[src/rtl/uart_pkg.sv]
// uart_pkg: shared types and helpers for the framed UART transmitter.
//   tx_state_e  - transmitter FSM states (PARITY exists only with UART_TX_PARITY_EN)
//   PAR_*       - parity_mode encodings (2'b11 behaves as PAR_NONE)
//   count_width - width of a FIFO occupancy count able to hold 0..depth
package uart_pkg;

`ifdef UART_TX_PARITY_EN
  typedef enum logic [2:0] {
    IDLE   = 3'd0,
    START  = 3'd1,
    DATA   = 3'd2,
    PARITY = 3'd3,
    STOP   = 3'd4
  } tx_state_e;
`else
  typedef enum logic [2:0] {
    IDLE  = 3'd0,
    START = 3'd1,
    DATA  = 3'd2,
    STOP  = 3'd4
  } tx_state_e;
`endif

  localparam logic [1:0] PAR_NONE = 2'b00;
  localparam logic [1:0] PAR_EVEN = 2'b01;
  localparam logic [1:0] PAR_ODD  = 2'b10;

  // Occupancy runs 0..depth inclusive, so one bit more than the address.
  function automatic int unsigned count_width(input int unsigned depth);
    return $clog2(depth) + 1;
  endfunction

endpackage

[src/rtl/uart_tx_framed_if.sv]
// uart_tx_framed_if: valid/ready write channel into the UART transmit buffer.
//   s_valid - write request (master -> slave)
//   s_data  - word to transmit, DATA_BITS wide (master -> slave)
//   s_ready - buffer can accept a word (slave -> master)
interface uart_tx_framed_if #(
  parameter int unsigned DATA_BITS = 8
);
  logic                 s_valid;
  logic                 s_ready;
  logic [DATA_BITS-1:0] s_data;

  modport master (output s_valid, output s_data, input s_ready);
  modport slave  (input s_valid, input s_data, output s_ready);
endinterface

[src/rtl/uart_tx_fifo.sv]
// uart_tx_fifo: synchronous circular FIFO buffering words for the transmitter.
//   clk, reset      - clock, synchronous active-high reset (flushes pointers/count)
//   i_push, i_data  - write strobe and word; ignored while full
//   i_pop           - remove head word; ignored while empty
//   o_data          - head word (valid while !o_empty)
//   o_count         - number of stored words
//   o_full, o_empty - registered status flags
module uart_tx_fifo
  import uart_pkg::*;
#(
  parameter int unsigned WIDTH = 8,
  parameter int unsigned DEPTH = 4
) (
  input  logic                            clk,
  input  logic                            reset,
  input  logic                            i_push,
  input  logic [WIDTH-1:0]                i_data,
  input  logic                            i_pop,
  output logic [WIDTH-1:0]                o_data,
  output logic [count_width(DEPTH)-1:0]   o_count,
  output logic                            o_full,
  output logic                            o_empty
);
  localparam int unsigned AW = $clog2(DEPTH);
  localparam int unsigned CW = count_width(DEPTH);

  logic [WIDTH-1:0] r_mem [DEPTH];
  logic [AW-1:0]    r_wr_ptr;
  logic [AW-1:0]    r_rd_ptr;
  logic [CW-1:0]    r_count;
  logic             r_full;
  logic             r_empty;
  logic             w_push;
  logic             w_pop;
  logic [CW-1:0]    w_count_nxt;

  // Full refuses a push even when a pop happens in the same cycle.
  assign w_push = i_push && !r_full;
  assign w_pop  = i_pop && !r_empty;

  // Occupancy update; simultaneous push and pop leave it unchanged.
  always_comb begin
    w_count_nxt = r_count;
    if (w_push && !w_pop) begin
      w_count_nxt = r_count + CW'(1);
    end else if (!w_push && w_pop) begin
      w_count_nxt = r_count - CW'(1);
    end
  end

  // Pointers, count and flags; pointers wrap naturally (power-of-2 depth).
  always_ff @(posedge clk) begin
    if (reset) begin
      r_wr_ptr <= '0;
      r_rd_ptr <= '0;
      r_count  <= '0;
      r_full   <= 1'b0;
      r_empty  <= 1'b1;
    end else begin
      if (w_push) r_wr_ptr <= r_wr_ptr + AW'(1);
      if (w_pop)  r_rd_ptr <= r_rd_ptr + AW'(1);
      r_count <= w_count_nxt;
      r_full  <= (w_count_nxt == CW'(DEPTH));
      r_empty <= (w_count_nxt == '0);
    end
  end

  // Storage needs no reset; the pointers define what is valid.
  always_ff @(posedge clk) begin
    if (w_push) r_mem[r_wr_ptr] <= i_data;
  end

  assign o_data  = r_mem[r_rd_ptr];
  assign o_count = r_count;
  assign o_full  = r_full;
  assign o_empty = r_empty;
endmodule

[src/rtl/uart_tx_framed.sv]
// uart_tx_framed: buffered UART transmitter, start + data (LSB first)
// + optional parity + 1/2 stop bits. Parity support is compiled in only
// when macro UART_TX_PARITY_EN is defined; otherwise parity_mode is ignored.
//   clk, reset   - clock, synchronous active-high reset (aborts frame, flushes buffer)
//   s_if         - write channel (s_valid/s_ready/s_data), slave side
//   parity_mode  - 00 none, 01 even, 10 odd, 11 none; latched at frame start
//   tx           - serial line, idle high
//   tx_active    - high from first START cycle through last STOP cycle
//   tx_done      - one-cycle pulse in the idle cycle after a frame
//   fifo_count   - words waiting in the buffer
module uart_tx_framed
  import uart_pkg::*;
#(
  parameter int unsigned CLKS_PER_BIT = 9,
  parameter int unsigned DATA_BITS    = 8,
  parameter int unsigned STOP_BITS    = 1,
  parameter int unsigned FIFO_DEPTH   = 4
) (
  input  logic                                clk,
  input  logic                                reset,
  uart_tx_framed_if.slave                     s_if,
  input  logic [1:0]                          parity_mode,
  output logic                                tx,
  output logic                                tx_active,
  output logic                                tx_done,
  output logic [count_width(FIFO_DEPTH)-1:0]  fifo_count
);
  localparam int unsigned CLK_W = $clog2(CLKS_PER_BIT);
  localparam int unsigned BIT_W = $clog2(DATA_BITS);

  tx_state_e            r_state, w_state_nxt;
  logic [CLK_W-1:0]     r_clk_cnt, w_clk_cnt_nxt;
  logic [BIT_W-1:0]     r_bit_cnt, w_bit_cnt_nxt;
  logic [DATA_BITS-1:0] r_shift, w_shift_nxt;
  logic                 r_tx, w_tx_nxt;
  logic                 r_active, w_active_nxt;
  logic                 r_done, w_done_nxt;
  logic                 w_tick;
  logic                 w_pop;
  logic                 w_full;
  logic                 w_empty;
  logic [DATA_BITS-1:0] w_head;
`ifdef UART_TX_PARITY_EN
  logic                 r_par_en, w_par_en_nxt;
  logic                 r_par_bit, w_par_bit_nxt;
`else
  logic                 w_unused_parity;
  assign w_unused_parity = ^parity_mode;
`endif

  uart_tx_fifo #(
    .WIDTH (DATA_BITS),
    .DEPTH (FIFO_DEPTH)
  ) u_fifo (
    .clk     (clk),
    .reset   (reset),
    .i_push  (s_if.s_valid),
    .i_data  (s_if.s_data),
    .i_pop   (w_pop),
    .o_data  (w_head),
    .o_count (fifo_count),
    .o_full  (w_full),
    .o_empty (w_empty)
  );

  assign s_if.s_ready = !w_full;

  // Last clock of the current bit period.
  assign w_tick = (r_clk_cnt == CLK_W'(CLKS_PER_BIT - 1));

  // Next-state, datapath and registered-output decode.
  always_comb begin
    w_state_nxt   = r_state;
    w_clk_cnt_nxt = '0;
    w_bit_cnt_nxt = r_bit_cnt;
    w_shift_nxt   = r_shift;
    w_pop         = 1'b0;
    w_done_nxt    = 1'b0;
    w_tx_nxt      = 1'b1;
`ifdef UART_TX_PARITY_EN
    w_par_en_nxt  = r_par_en;
    w_par_bit_nxt = r_par_bit;
`endif
    if (r_state != IDLE) begin
      w_clk_cnt_nxt = w_tick ? '0 : r_clk_cnt + CLK_W'(1);
    end
    case (r_state)
      IDLE: begin
        if (!w_empty) begin
          w_pop         = 1'b1;
          w_shift_nxt   = w_head;
          w_bit_cnt_nxt = '0;
          w_state_nxt   = START;
`ifdef UART_TX_PARITY_EN
          w_par_en_nxt  = (parity_mode == PAR_EVEN) || (parity_mode == PAR_ODD);
          w_par_bit_nxt = (^w_head) ^ (parity_mode == PAR_ODD);
`endif
        end
      end
      START: begin
        if (w_tick) w_state_nxt = DATA;
      end
      DATA: begin
        if (w_tick) begin
          w_shift_nxt = r_shift >> 1;
          if (r_bit_cnt == BIT_W'(DATA_BITS - 1)) begin
            w_bit_cnt_nxt = '0;
`ifdef UART_TX_PARITY_EN
            w_state_nxt   = r_par_en ? PARITY : STOP;
`else
            w_state_nxt   = STOP;
`endif
          end else begin
            w_bit_cnt_nxt = r_bit_cnt + BIT_W'(1);
          end
        end
      end
`ifdef UART_TX_PARITY_EN
      PARITY: begin
        if (w_tick) w_state_nxt = STOP;
      end
`endif
      STOP: begin
        if (w_tick) begin
          if (r_bit_cnt == BIT_W'(STOP_BITS - 1)) begin
            w_state_nxt = IDLE;
            w_done_nxt  = 1'b1;
          end else begin
            w_bit_cnt_nxt = r_bit_cnt + BIT_W'(1);
          end
        end
      end
      default: w_state_nxt = IDLE;
    endcase

    // Line level follows the state being entered so tx lines up with it.
    case (w_state_nxt)
      START:   w_tx_nxt = 1'b0;
      DATA:    w_tx_nxt = w_shift_nxt[0];
`ifdef UART_TX_PARITY_EN
      PARITY:  w_tx_nxt = w_par_bit_nxt;
`endif
      default: w_tx_nxt = 1'b1;
    endcase
    w_active_nxt = (w_state_nxt != IDLE);
  end

  // State and output registers.
  always_ff @(posedge clk) begin
    if (reset) begin
      r_state   <= IDLE;
      r_clk_cnt <= '0;
      r_bit_cnt <= '0;
      r_shift   <= '0;
      r_tx      <= 1'b1;
      r_active  <= 1'b0;
      r_done    <= 1'b0;
`ifdef UART_TX_PARITY_EN
      r_par_en  <= 1'b0;
      r_par_bit <= 1'b0;
`endif
    end else begin
      r_state   <= w_state_nxt;
      r_clk_cnt <= w_clk_cnt_nxt;
      r_bit_cnt <= w_bit_cnt_nxt;
      r_shift   <= w_shift_nxt;
      r_tx      <= w_tx_nxt;
      r_active  <= w_active_nxt;
      r_done    <= w_done_nxt;
`ifdef UART_TX_PARITY_EN
      r_par_en  <= w_par_en_nxt;
      r_par_bit <= w_par_bit_nxt;
`endif
    end
  end

  assign tx        = r_tx;
  assign tx_active = r_active;
  assign tx_done   = r_done;
endmodule

[src/flat_wrapper.sv]
// flat-port wrapper written by rule: the top's interface ports become plain ports
module uart_tx_framed_flat import uart_pkg::*;
#(
  parameter int unsigned CLKS_PER_BIT = 9,
  parameter int unsigned DATA_BITS    = 8,
  parameter int unsigned STOP_BITS    = 1,
  parameter int unsigned FIFO_DEPTH   = 4
)
  (clk, reset, parity_mode, tx, tx_active, tx_done, fifo_count, s_if_s_valid, s_if_s_data, s_if_s_ready);
  uart_tx_framed_if #(.DATA_BITS(DATA_BITS)) s_if_i ();
  input  logic clk;
  input  logic reset;
  input  logic [1:0] parity_mode;
  output logic tx;
  output logic tx_active;
  output logic tx_done;
  output logic [count_width(FIFO_DEPTH)-1:0] fifo_count;
  input wire logic [$bits(s_if_i.s_valid)-1:0] s_if_s_valid;
  input wire logic [$bits(s_if_i.s_data)-1:0] s_if_s_data;
  output wire logic [$bits(s_if_i.s_ready)-1:0] s_if_s_ready;
  assign s_if_i.s_valid = s_if_s_valid;
  assign s_if_i.s_data = s_if_s_data;
  assign s_if_s_ready = s_if_i.s_ready;
  uart_tx_framed #(.CLKS_PER_BIT(CLKS_PER_BIT), .DATA_BITS(DATA_BITS), .STOP_BITS(STOP_BITS), .FIFO_DEPTH(FIFO_DEPTH)) u_core (.clk(clk), .reset(reset), .s_if(s_if_i), .parity_mode(parity_mode), .tx(tx), .tx_active(tx_active), .tx_done(tx_done), .fifo_count(fifo_count));
endmodule
[config.mk]
export PLATFORM = ihp-sg13g2
export DESIGN_NAME = uart_tx_framed_flat
export DESIGN_NICKNAME = d
export VERILOG_FILES = /design/src/rtl/uart_pkg.sv /design/src/rtl/uart_tx_framed_if.sv /design/src/rtl/uart_tx_fifo.sv /design/src/rtl/uart_tx_framed.sv /design/src/flat_wrapper.sv
export SDC_FILE = /design/constraint.sdc
export NUM_CORES = 1
export LEC_CHECK = 0
export BUFFER_PORTS_ARGS = -buffer_cell sg13g2_buf_2
export CORE_MARGIN = 25
export CORE_UTILIZATION = 45
export DETAILED_ROUTE_END_ITERATION = 16
export SYNTH_ARGS = -nofsm -noshare
export SYNTH_HDL_FRONTEND = slang
export SYNTH_SLANG_ARGS = --single-unit
[constraint.sdc]
create_clock -name clk -period 1.37 [get_ports clk]
set_input_delay 0.274 -clock clk [delete_from_list [all_inputs] [get_ports clk]]
set_output_delay 0.274 -clock clk [all_outputs]
set_load 0.005 [all_outputs]
# After elaboration in Yosys (flattened, before gate mapping)
# Memory sizes are Yosys's and may differ from the RTL's. A register that Yosys moved wholly into a read port is not among the register bits.
# Index checks and enable logic that the tools add are counted.
[word_totals]
reg_bits = 30
latchBits = 0
mem_bits_rw = 32
rom_bits = 0
inputBits = 13
out_inout_bits = 7
word_cells = 80
mem_count = 1
[classes]
addsub = 6
n_mul = 0
div = 0
order_cmp = 0
eq_ne = 12
shifts = 0
n_mux = 26
bitwise_logic = 3
n_reduce_logical = 19
[memory_table]
columns = ["memory", "depth", "width", "read_ports", "rd_ports_with_merged_regs", "write_ports", "line_no", "text"]
rows = [
  ["u_core.u_fifo.r_mem", 4, 8, 1, 1, 1, "uart_tx_fifo.sv:27", "logic [WIDTH-1:0] r_mem [DEPTH];"],
]
[op_table]
columns = ["cell", "n"]
rows = [
  ["$mux W3", 13],
  ["$mux W8", 2],
  ["$pmux W8 S2", 1],
  ["$pmux W3 S4", 1],
  ["$eq A3 B3 Y1 const B", 3],
  ["$logic_not A3 Y1", 3],
  ["$pmux W3 S3", 1],
  ["$reduce_bool A3 Y1", 3],
  ["$add A3 B1 Y3 const B", 2],
  ["$eq A3 B1 Y1 const B", 2],
  ["$eq A3 B2 Y1 const B", 2],
  ["$reduce_or A3 Y1", 2],
  ["$mux W1", 5],
  ["$reduce_and A5 Y1", 1],
  ["$add A2 B1 Y2 const B", 2],
  ["$add A4 B1 Y4 const B", 1],
  ["$eq A4 B4 Y1 const B", 1],
  ["$logic_and A1 B1 Y1", 4],
  ["$logic_not A1 Y1", 4],
  ["$mux W2", 2],
  ["$ne A2 B1 Y1 const B", 2],
  ["$ne A2 B2 Y1 const B", 2],
  ["$not A1 Y1", 3],
  ["$reduce_and A3 Y1", 1],
  ["other kinds (3)", 3],
]

# Logic depth before layout (Yosys ltp)
# Gate-level depths: netlist (run 1).
[logic_depth]
ltp_word = 7
ltp_mapped = 6
mapped_depth_nobuf = 5

# Modules after synthesis
# A second synthesis (run 1) with hierarchy kept.
[hier_totals]
hier_cells = 252
hier_area_um2 = 5455.5
[by_module_without_submodules]
columns = ["mod", "instances", "cells_each", "area_per_inst_um2", "seq_area_each_um2"]
rows = [
  ["uart_tx_fifo", 1, 135, 3505.3, 2106.5],
  ["uart_tx_framed", 1, 117, 1950.2, 1028.8],
]

# Least setup slack after synthesis (run 1)
# No wires, ideal clock.
[synth_path]
path_type = "register to register"
start = "register u_core.r_state[2]"
end = "register u_core.r_tx (netlist: u_core.tx)"
arrival_ns = 1.023
t_required_ns = 1.242
setup_slack_ns = 0.218
path_stages_with_launch = 7
path_buffers = 1
cell_sequence = "dfrbpq_1 > buf_16 > nand2b_2 > nor4_2 > nor2_2 > a221oi_1 > a21oi_1"
[synth_between]
elab_chain_cells = 5
word_cells_on_any_way = 15
[synth_rtl]
columns = ["item", "line_no", "text"]
rows = [
  ["start: declaration", "uart_tx_framed.sv:31", "tx_state_e r_state, w_state_nxt;"],
  ["start signal: assignment", "uart_tx_framed.sv:163", "r_state <= w_state_nxt;"],
  ["$mux W3, on equally long branches", "uart_tx_framed.sv:125, uart_tx_framed.sv:106", ""],
  ["$mux W3, on equally long branches", "uart_tx_framed.sv:124, uart_tx_framed.sv:104", ""],
  ["$pmux W3 S4", "uart_tx_framed.sv:87", "case (r_state)"],
  ["$eq A3 B2 Y1 or $eq A3 B1 Y1 (tied branches)", "uart_tx_framed.sv:137", "case (w_state_nxt)"],
  ["$pmux W1 S2 (*)", "uart_tx_framed.sv:137", ""],
  ["end signal: assignment", "uart_tx_framed.sv:167", "r_tx <= w_tx_nxt;"],
  ["end: declaration", "uart_tx_framed.sv:35", "logic r_tx, w_tx_nxt;"],
]
# Mark *: on every way between the ends. The rest lies on a longest branch, timed or not.
# A chain may end at the register's enable or synchronous reset.

# Worst setup path after layout (run 1)
[layout_path]
start = "register u_core.r_state[1]"
end = "register u_core.u_fifo.r_full (netlist: u_core.u_fifo.o_full)"
[layout_between]
elab_chain_cells = 7
word_cells_on_any_way = 9
[layout_rtl]
columns = ["item", "line_no", "text"]
rows = [
  ["$logic_not A3 Y1 (*)", "uart_tx_framed.sv:87", ""],
  ["$mux W1 (*)", "uart_tx_framed.sv:87", ""],
  ["$logic_and A1 B1 Y1 (*)", "uart_tx_fifo.sv:39", "assign w_pop = i_pop && !r_empty;"],
  ["$logic_and A1 B1 Y1 or $logic_not A1 Y1 (tied branches)", "uart_tx_fifo.sv:46, uart_tx_fifo.sv:44", ""],
  ["$mux W3 or $logic_and A1 B1 Y1 (tied branches)", "uart_tx_fifo.sv:46, uart_tx_fifo.sv:44", ""],
  ["$mux W3 (*)", "uart_tx_fifo.sv:44", "if (w_push && !w_pop) begin"],
  ["$eq A3 B3 Y1 (*)", "uart_tx_fifo.sv:63", "r_full <= (w_count_nxt == CW'(DEPTH));"],
  ["end signal: assignment", "uart_tx_fifo.sv:63", ""],
  ["end: declaration", "uart_tx_fifo.sv:31", "logic r_full;"],
]
# Marked as above.

==> results.tsv, run 1 <==
metric	value	unit
outcome	finished, violations left	
failed_checks	fanout limit	
fin_crit	1.17	ns
worst_ep_required_time	1.58	ns
maxCapViolations	0	
total_leakage_power	354	nW
synth_xor_area_frac	0.0292	
synth-compound-area-share	0.0597	
grt_use_metal3	0.0698	
tap_cells	0	
grtUsagemetal4	0	
track_usage	0.0460	
synth_top_area_cell	dfrbpq_1	
rows	28	
synth_top_area_share	0.574	
endpoint_kind	flop	
dieArea	25700	sq um
path_max_fanout	6	
crit_family	simple AND/OR/NAND/NOR gates	
ys_ff_latch	64	
cp_slowest_cell	nor4_2	
diodes	0	
cts_buffer_depth	2	
postSynthAreaPerCell	22.8	sq um
place.gp.congestion	0.473	
slew-limit-headroom	0.884	
initial_core_util	0.471	
synthesis.area	5460	sq um
critPathKind	reg2reg	
cts_buffers	17	
hold_depth	2	
cts_tree	built	
area_growth	18.4	%
coreArea	11600	sq um
synth-simple-area-share	0.132	
postRouteAntennaNets	0	
hold_violations	0	
die_y	160	microns
rsz0062_at_grt	false	
clk_latency	0.33	ns
synthMuxAreaShare	0.172	
ys.flop_type	dfrbpq_1	
grt_max_degree	17	
hold_end	u_core.r_bit_cnt[2]	
num_vias	1901	
hp-start	reset	
dpl.hpwl	5860	microns
grt_pass1_wl	13100	microns
placedInstanceArea	6070	sq um
postCtsHoldBufs	0	
drt_first_pass_iters	4	
timing.rr.end	u_core.u_fifo.o_full	
cp-start-kind	flop	
postCtsSetupRepairBufs	0	
synth_comb_area_leader	multiplexers	
grt_pass1_vias	2077	
fin_crit_sh	0.852	
reg2reg_depth	5	
drv_fanout	1	
clock-sinks	64	
tightest_slew	0.292	ns
drive_gt1_frac	0.154	
fmaxAchievable	856	MHz
cts.clk_slew.worst_paths	0.03	ns
io_buffers	17	
clock_skew	0.00334	ns
cts-root-buf	buf_4	
synthTopCellsByArea	dfrbpq_1, mux2_1, mux4_1, nor2_1, a21oi_1	
h-tree-depth	4	
r2r-start	u_core.r_state[1]	
grt-ovfl-total	0	
synth_cell_type_count	36	
r2r_setup_slack	0.20	ns
cp_slowest_stage_delay	0.30	ns
use_metal2	0.120	
power	0.00622	W
wire_per_inst	22.8	microns
fin_area	6470	sq um
vdd_drop_max	5.98	mV
antenna_found_initial	0	
finalSetupViolCount	0	
power_density	962	nW/um^2
utilization	0.558	
yosysSeqAreaShare	0.574	
nets	360	
die_x	160	microns
viasPerCell	5.51	
arrival	1.37	ns
cts_resized	0	
worst-path-buf-inv	0	
min_path_type	in2reg	
ios	20	
drc	0	
busiest_layer	Metal2	
slew_viol_final	0	
ys_warn_count	1	
drt_wl_total	7860	microns
crit_chain	nor4_2 > xnor2_1 > nor2b_1 > a22oi_1 > nor2_1	
tns	0	ns
drt_iter0_drc	62	
syn_inst	240	
[cells in the final DEF (no fill, tap or decap), types with 3 or more instances in the layout]
master,count
dfrbpq_1,64
buf_2,22
nand2_1,11
buf_8,16
mux4_1,8
xnor2_1,7
nor3_1,6
nor2b_1,7
nand2b_1,3
o21ai_1,3
a22oi_1,10
xor2_1,4
a21oi_1,15
buf_4,3
mux2_1,35
nor2_2,3
tiehi,64
nor2_1,21
inv_1,4
buf_1,11
[cell usage after synthesis (4+ instances only)]
library cell	number
a22oi_1	10
xnor2_1	7
nor2_1	21
xor2_1	4
a21oi_1	15
dfrbpq_1	64
nor3_1	6
nand2_1	11
inv_1	4
mux4_1	8
nor2b_1	7
buf_1	5
mux2_1	35
[metrics by stage]
| stage | hold slack [ns] | std cells | setup WS [ns] |
|---|---|---|---|
| global route | 0.0878 | 345 | 0.0904 |
| floorplan | 0.277 | 303 | 0.218 |
| finish | 0.107 | 345 | 0.202 |
| detailed placement | 0.292 | 328 | 0.106 |
| global placement | 0.293 | 328 | 0.115 |
| CTS | 0.102 | 345 | 0.179 |
[worst max path at each step]
stage / start / cells after the start / slack (ns) / to
6_report: u_core.r_state[1] / 5 / 0.20 / u_core.u_fifo.o_full
5_1_grt: u_core.r_state[1] / 5 / 0.09 / u_core.u_fifo.o_full
4_1_cts: u_core.r_state[1] / 6 / 0.18 / u_core.u_fifo.o_count[1]
3_5_place_dp: s_if_s_valid / 6 / 0.11 / u_core.u_fifo.r_mem[1][3]
3_3_place_gp: s_if_s_valid / 6 / 0.11 / u_core.u_fifo.r_mem[1][4]
2_1_floorplan: u_core.r_state[2] / 6 / 0.22 / u_core.tx
[cell type report]
class / instances / area (sq um)
clock buffer: 17 / 392
tie: 64 / 464
timing repair buffer: 35 / 308
multi-input combinational: 161 / 2140
sequential: 64 / 3140
fill: 622 / 5120
inverter: 4 / 21.8
[registers in the layout, indices dropped and copies added (netlist names), named ones only]
name / flops
u_core.u_fifo.r_mem: 32
u_core.r_shift: 8
u_core.r_clk_cnt: 4
u_core.r_bit_cnt: 3
u_core.r_state: 3
u_core.u_fifo.o_count: 3
u_core.u_fifo.r_rd_ptr: 2
u_core.u_fifo.r_wr_ptr: 2
u_core.tx: 1
u_core.tx_active: 1
u_core.tx_done: 1
u_core.u_fifo.o_empty: 1
u_core.u_fifo.o_full: 1
[layer usage]
metal	routed length [microns]	up-vias
Metal5	0	-
Metal4	39	0
Metal3	3350	11
Metal2	4470	823
Metal1	-	1067
[report_power, final]
group / internal (W) / switching (W)
logic: 0.000720 / 0.000461
clock network: 0.000878 / 0.000499
registers: 0.00340 / 0.000260
total: 0.00500 / 0.00122
[cell families after synthesis]
logic type | Yosys count
AND/OR/NAND/NOR | 75
flip-flops | 64
multiplexers | 43
AO/OA/AOI/OAI | 32
buffers and inverters | 14
XOR/XNOR | 11
other | 1
Power figures use the tool's default switching activity.
==> run 2: changes to the inputs <==
--- a/config.mk
+++ b/config.mk
@@ -6,9 +6,10 @@
 export NUM_CORES = 1
 export LEC_CHECK = 0
 export BUFFER_PORTS_ARGS = -buffer_cell sg13g2_buf_2
-export CORE_MARGIN = 25
+export CORE_MARGIN = 30
 export CORE_UTILIZATION = 45
 export DETAILED_ROUTE_END_ITERATION = 16
+export GPL_TIMING_DRIVEN = 0
 export SYNTH_ARGS = -nofsm -noshare
 export SYNTH_HDL_FRONTEND = slang
 export SYNTH_SLANG_ARGS = --single-unit
==> results.tsv, run 2 (synthesis results as in run 1) <==
metric	value	unit	change
postCtsHoldBufs	0		unchanged
grt_max_degree	17		unchanged
die_x	170	microns	was 160 microns
finalSetupViolCount	0		unchanged
tap_cells	0		unchanged
clock-sinks	64		unchanged
diodes	0		unchanged
drc	0		unchanged
hold_ws	0.0984	ns	was 0.107 ns
tightest_slew	0.448	ns	was 0.292 ns
cts.clk_slew.worst_paths	0.03	ns	about the same
grt_use_metal3	0.0638		was 0.0698
regMostFlops	u_core.u_fifo.r_mem		unchanged
power	0.00629	W	was 0.00622 W
fmaxAchievable	773	MHz	was 856 MHz
total_leakage_power	377	nW	was 354 nW
num_vias	1951		was 1901
grt_pass1_vias	2103		was 2077
largest_reg_flops	32		unchanged
cp_slowest_stage_delay	0.20	ns	was 0.30 ns
h-tree-depth	4		unchanged
grtUsagemetal4	0		unchanged
endpoint_kind	flop		unchanged
pwr-share-seq	0.577		was 0.589
outcome	finished, violations left		unchanged
die_y	170	microns	was 160 microns
slew_viol_final	0		unchanged
area_growth	21.5	%	was 18.4%
dieArea	29000	sq um	was 25700 sq um
power.switching	0.00124	W	was 0.00122 W
wire_per_inst	22.9	microns	was 22.8 microns
final_cell_mix	dfrbpq_1, tiehi, mux2_1, buf_2, nor2_1		unchanged
clk_latency	0.33	ns	about the same
drt_wl_total	8100	microns	was 7860 microns
initial_core_util	0.453		was 0.471
p_comb_frac	0.206		was 0.190
ios	20		unchanged
clkPwrFrac	0.217		was 0.222
drv_fanout	1		unchanged
viasPerCell	5.51		about the same
busiest_layer	Metal2		unchanged
nets	369		was 360
hold_violations	0		unchanged
drive_gt1_frac	0.175		was 0.154
postRouteAntennaNets	0		unchanged
clock_skew	0.00395	ns	was 0.00334 ns
track_usage	0.0410		was 0.0460
coreArea	12000	sq um	was 11600 sq um
vdd_drop_max	13.0	mV	was 5.98 mV
p_sw_frac	0.196		about the same
antenna_found_initial	0		unchanged
crit_chain	buf_16 > buf_2 > nand2b_2 > nor4_2 > buf_4 > nor2_2 > a221oi_1 > a21oi_1		was nor4_2 > xnor2_1 > nor2b_1 > a22oi_1 > nor2_1
failed_checks	fanout limit		unchanged
reg_top3	u_core.u_fifo.r_mem (32), u_core.r_shift (8), u_core.r_clk_cnt (4)		unchanged
path_max_fanout	8		was 6
use_metal2	0.105		was 0.120
p_int	0.00505	W	was 0.00500 W
grt_pass1_wl	13100	microns	about the same
rows	29		was 28
fin_crit_sh	0.944		was 0.852
arrival	1.50	ns	was 1.37 ns
cp_slowest_cell	dfrbpq_1		was nor4_2
critPathKind	reg2reg		unchanged
cp-start-kind	flop		unchanged
grt-ovfl-total	0		unchanged
worst_ep_required_time	1.57	ns	was 1.58 ns
min_path_type	in2reg		unchanged
cts_tree	built		unchanged
fin_crit	1.29	ns	was 1.17 ns
io_buffers	16		was 17
slew-limit-headroom	0.821		was 0.884
cts-root-buf	buf_4		unchanged
dpl.hpwl	5930	microns	was 5860 microns
cts_buffer_depth	2		unchanged
place.gp.congestion	0.472		was 0.473
drt_first_pass_iters	4		unchanged
maxCapViolations	0		unchanged
cts_buffers	17		unchanged
power_density	947	nW/um^2	was 962 nW/um^2
drt_iter0_drc	75		was 62
==> run 2: changes by cell type in the layout (fill, tap and decap cells not counted), sizes merged <==
cell / delta
buf: +9
==> run 2: layer usage <==
| metal | wire, microns | share of wire | up-vias |
|---|---|---|---|
| Metal4 | 112 | 0.014 | 2 |
| Metal2 | 4650 | 0.57 | 836 |
| Metal5 | 18 | 0.0022 | - |
| Metal3 | 3320 | 0.41 | 25 |
| Metal1 | - | - | 1088 |
==> run 2: critical path, delay by kind of cell (launching register included) <==
family	cells	cell delay, ns
compound gates	2	0.28
flops	1	0.20
buf+inv	3	0.34
simple gates	3	0.35
==> run 2: final timing paths <==
| check | from | end | slack [ns] | cells past startpoint |
|---|---|---|---|---|
| min reg2reg | u_core.r_shift[5] | u_core.r_shift[5] | 0.30 | 2 |
| max | u_core.r_state[2] | u_core.tx | 0.08 | 8 |
| max reg2reg | u_core.r_state[2] | u_core.tx | 0.08 | 8 |
| min | reset | u_core.r_state[0] | 0.1 | 2 |
==> run 2: timing repair <==
item | 4_1_cts | 5_1_grt
pin swaps | 1 | 6
resized for setup | 3 | 8
setup buffers | 2 | 9
setup endpoints to repair | 15 | 14
==> run 2: power groups by stage <==
| stage | logic (W) | clock network [W] | registers [W] |
|---|---|---|---|
| 2_1_floorplan | 0.000975 | 0 | 0.00358 |
| 3_3_place_gp | 0.00119 | 0 | 0.00364 |
| 3_5_place_dp | 0.00123 | 0 | 0.00366 |
| 4_1_cts | 0.00125 | 0.00141 | 0.00363 |
| 5_1_grt | 0.00143 | 0.00147 | 0.00368 |
| 6_report | 0.00130 | 0.00136 | 0.00363 |
==> run 2: cell type report <==
type,count,area [sq um]
tie,64,464
timing repair buffer,34,310
fill,646,5410
inverter,4,21.8
clock buffer,17,392
sequential,64,3140
multi-input combinational,161,2160
buffer,10,154
==> run 2: metrics by stage <==
stage	setup TNS [ns]	worst slack [ns]	utilization	std cells	cell area, sq um
2_1_floorplan	0	0.218	-	303	5920
3_3_place_gp	-0.486	-0.0450	0.503	319	6060
3_5_place_dp	-2.02	-0.194	0.507	326	6110
4_1_cts	0	0.000665	0.542	345	6530
5_1_grt	-0.0209	-0.0209	0.551	354	6640
6_report	0	0.0760	0.551	354	6640
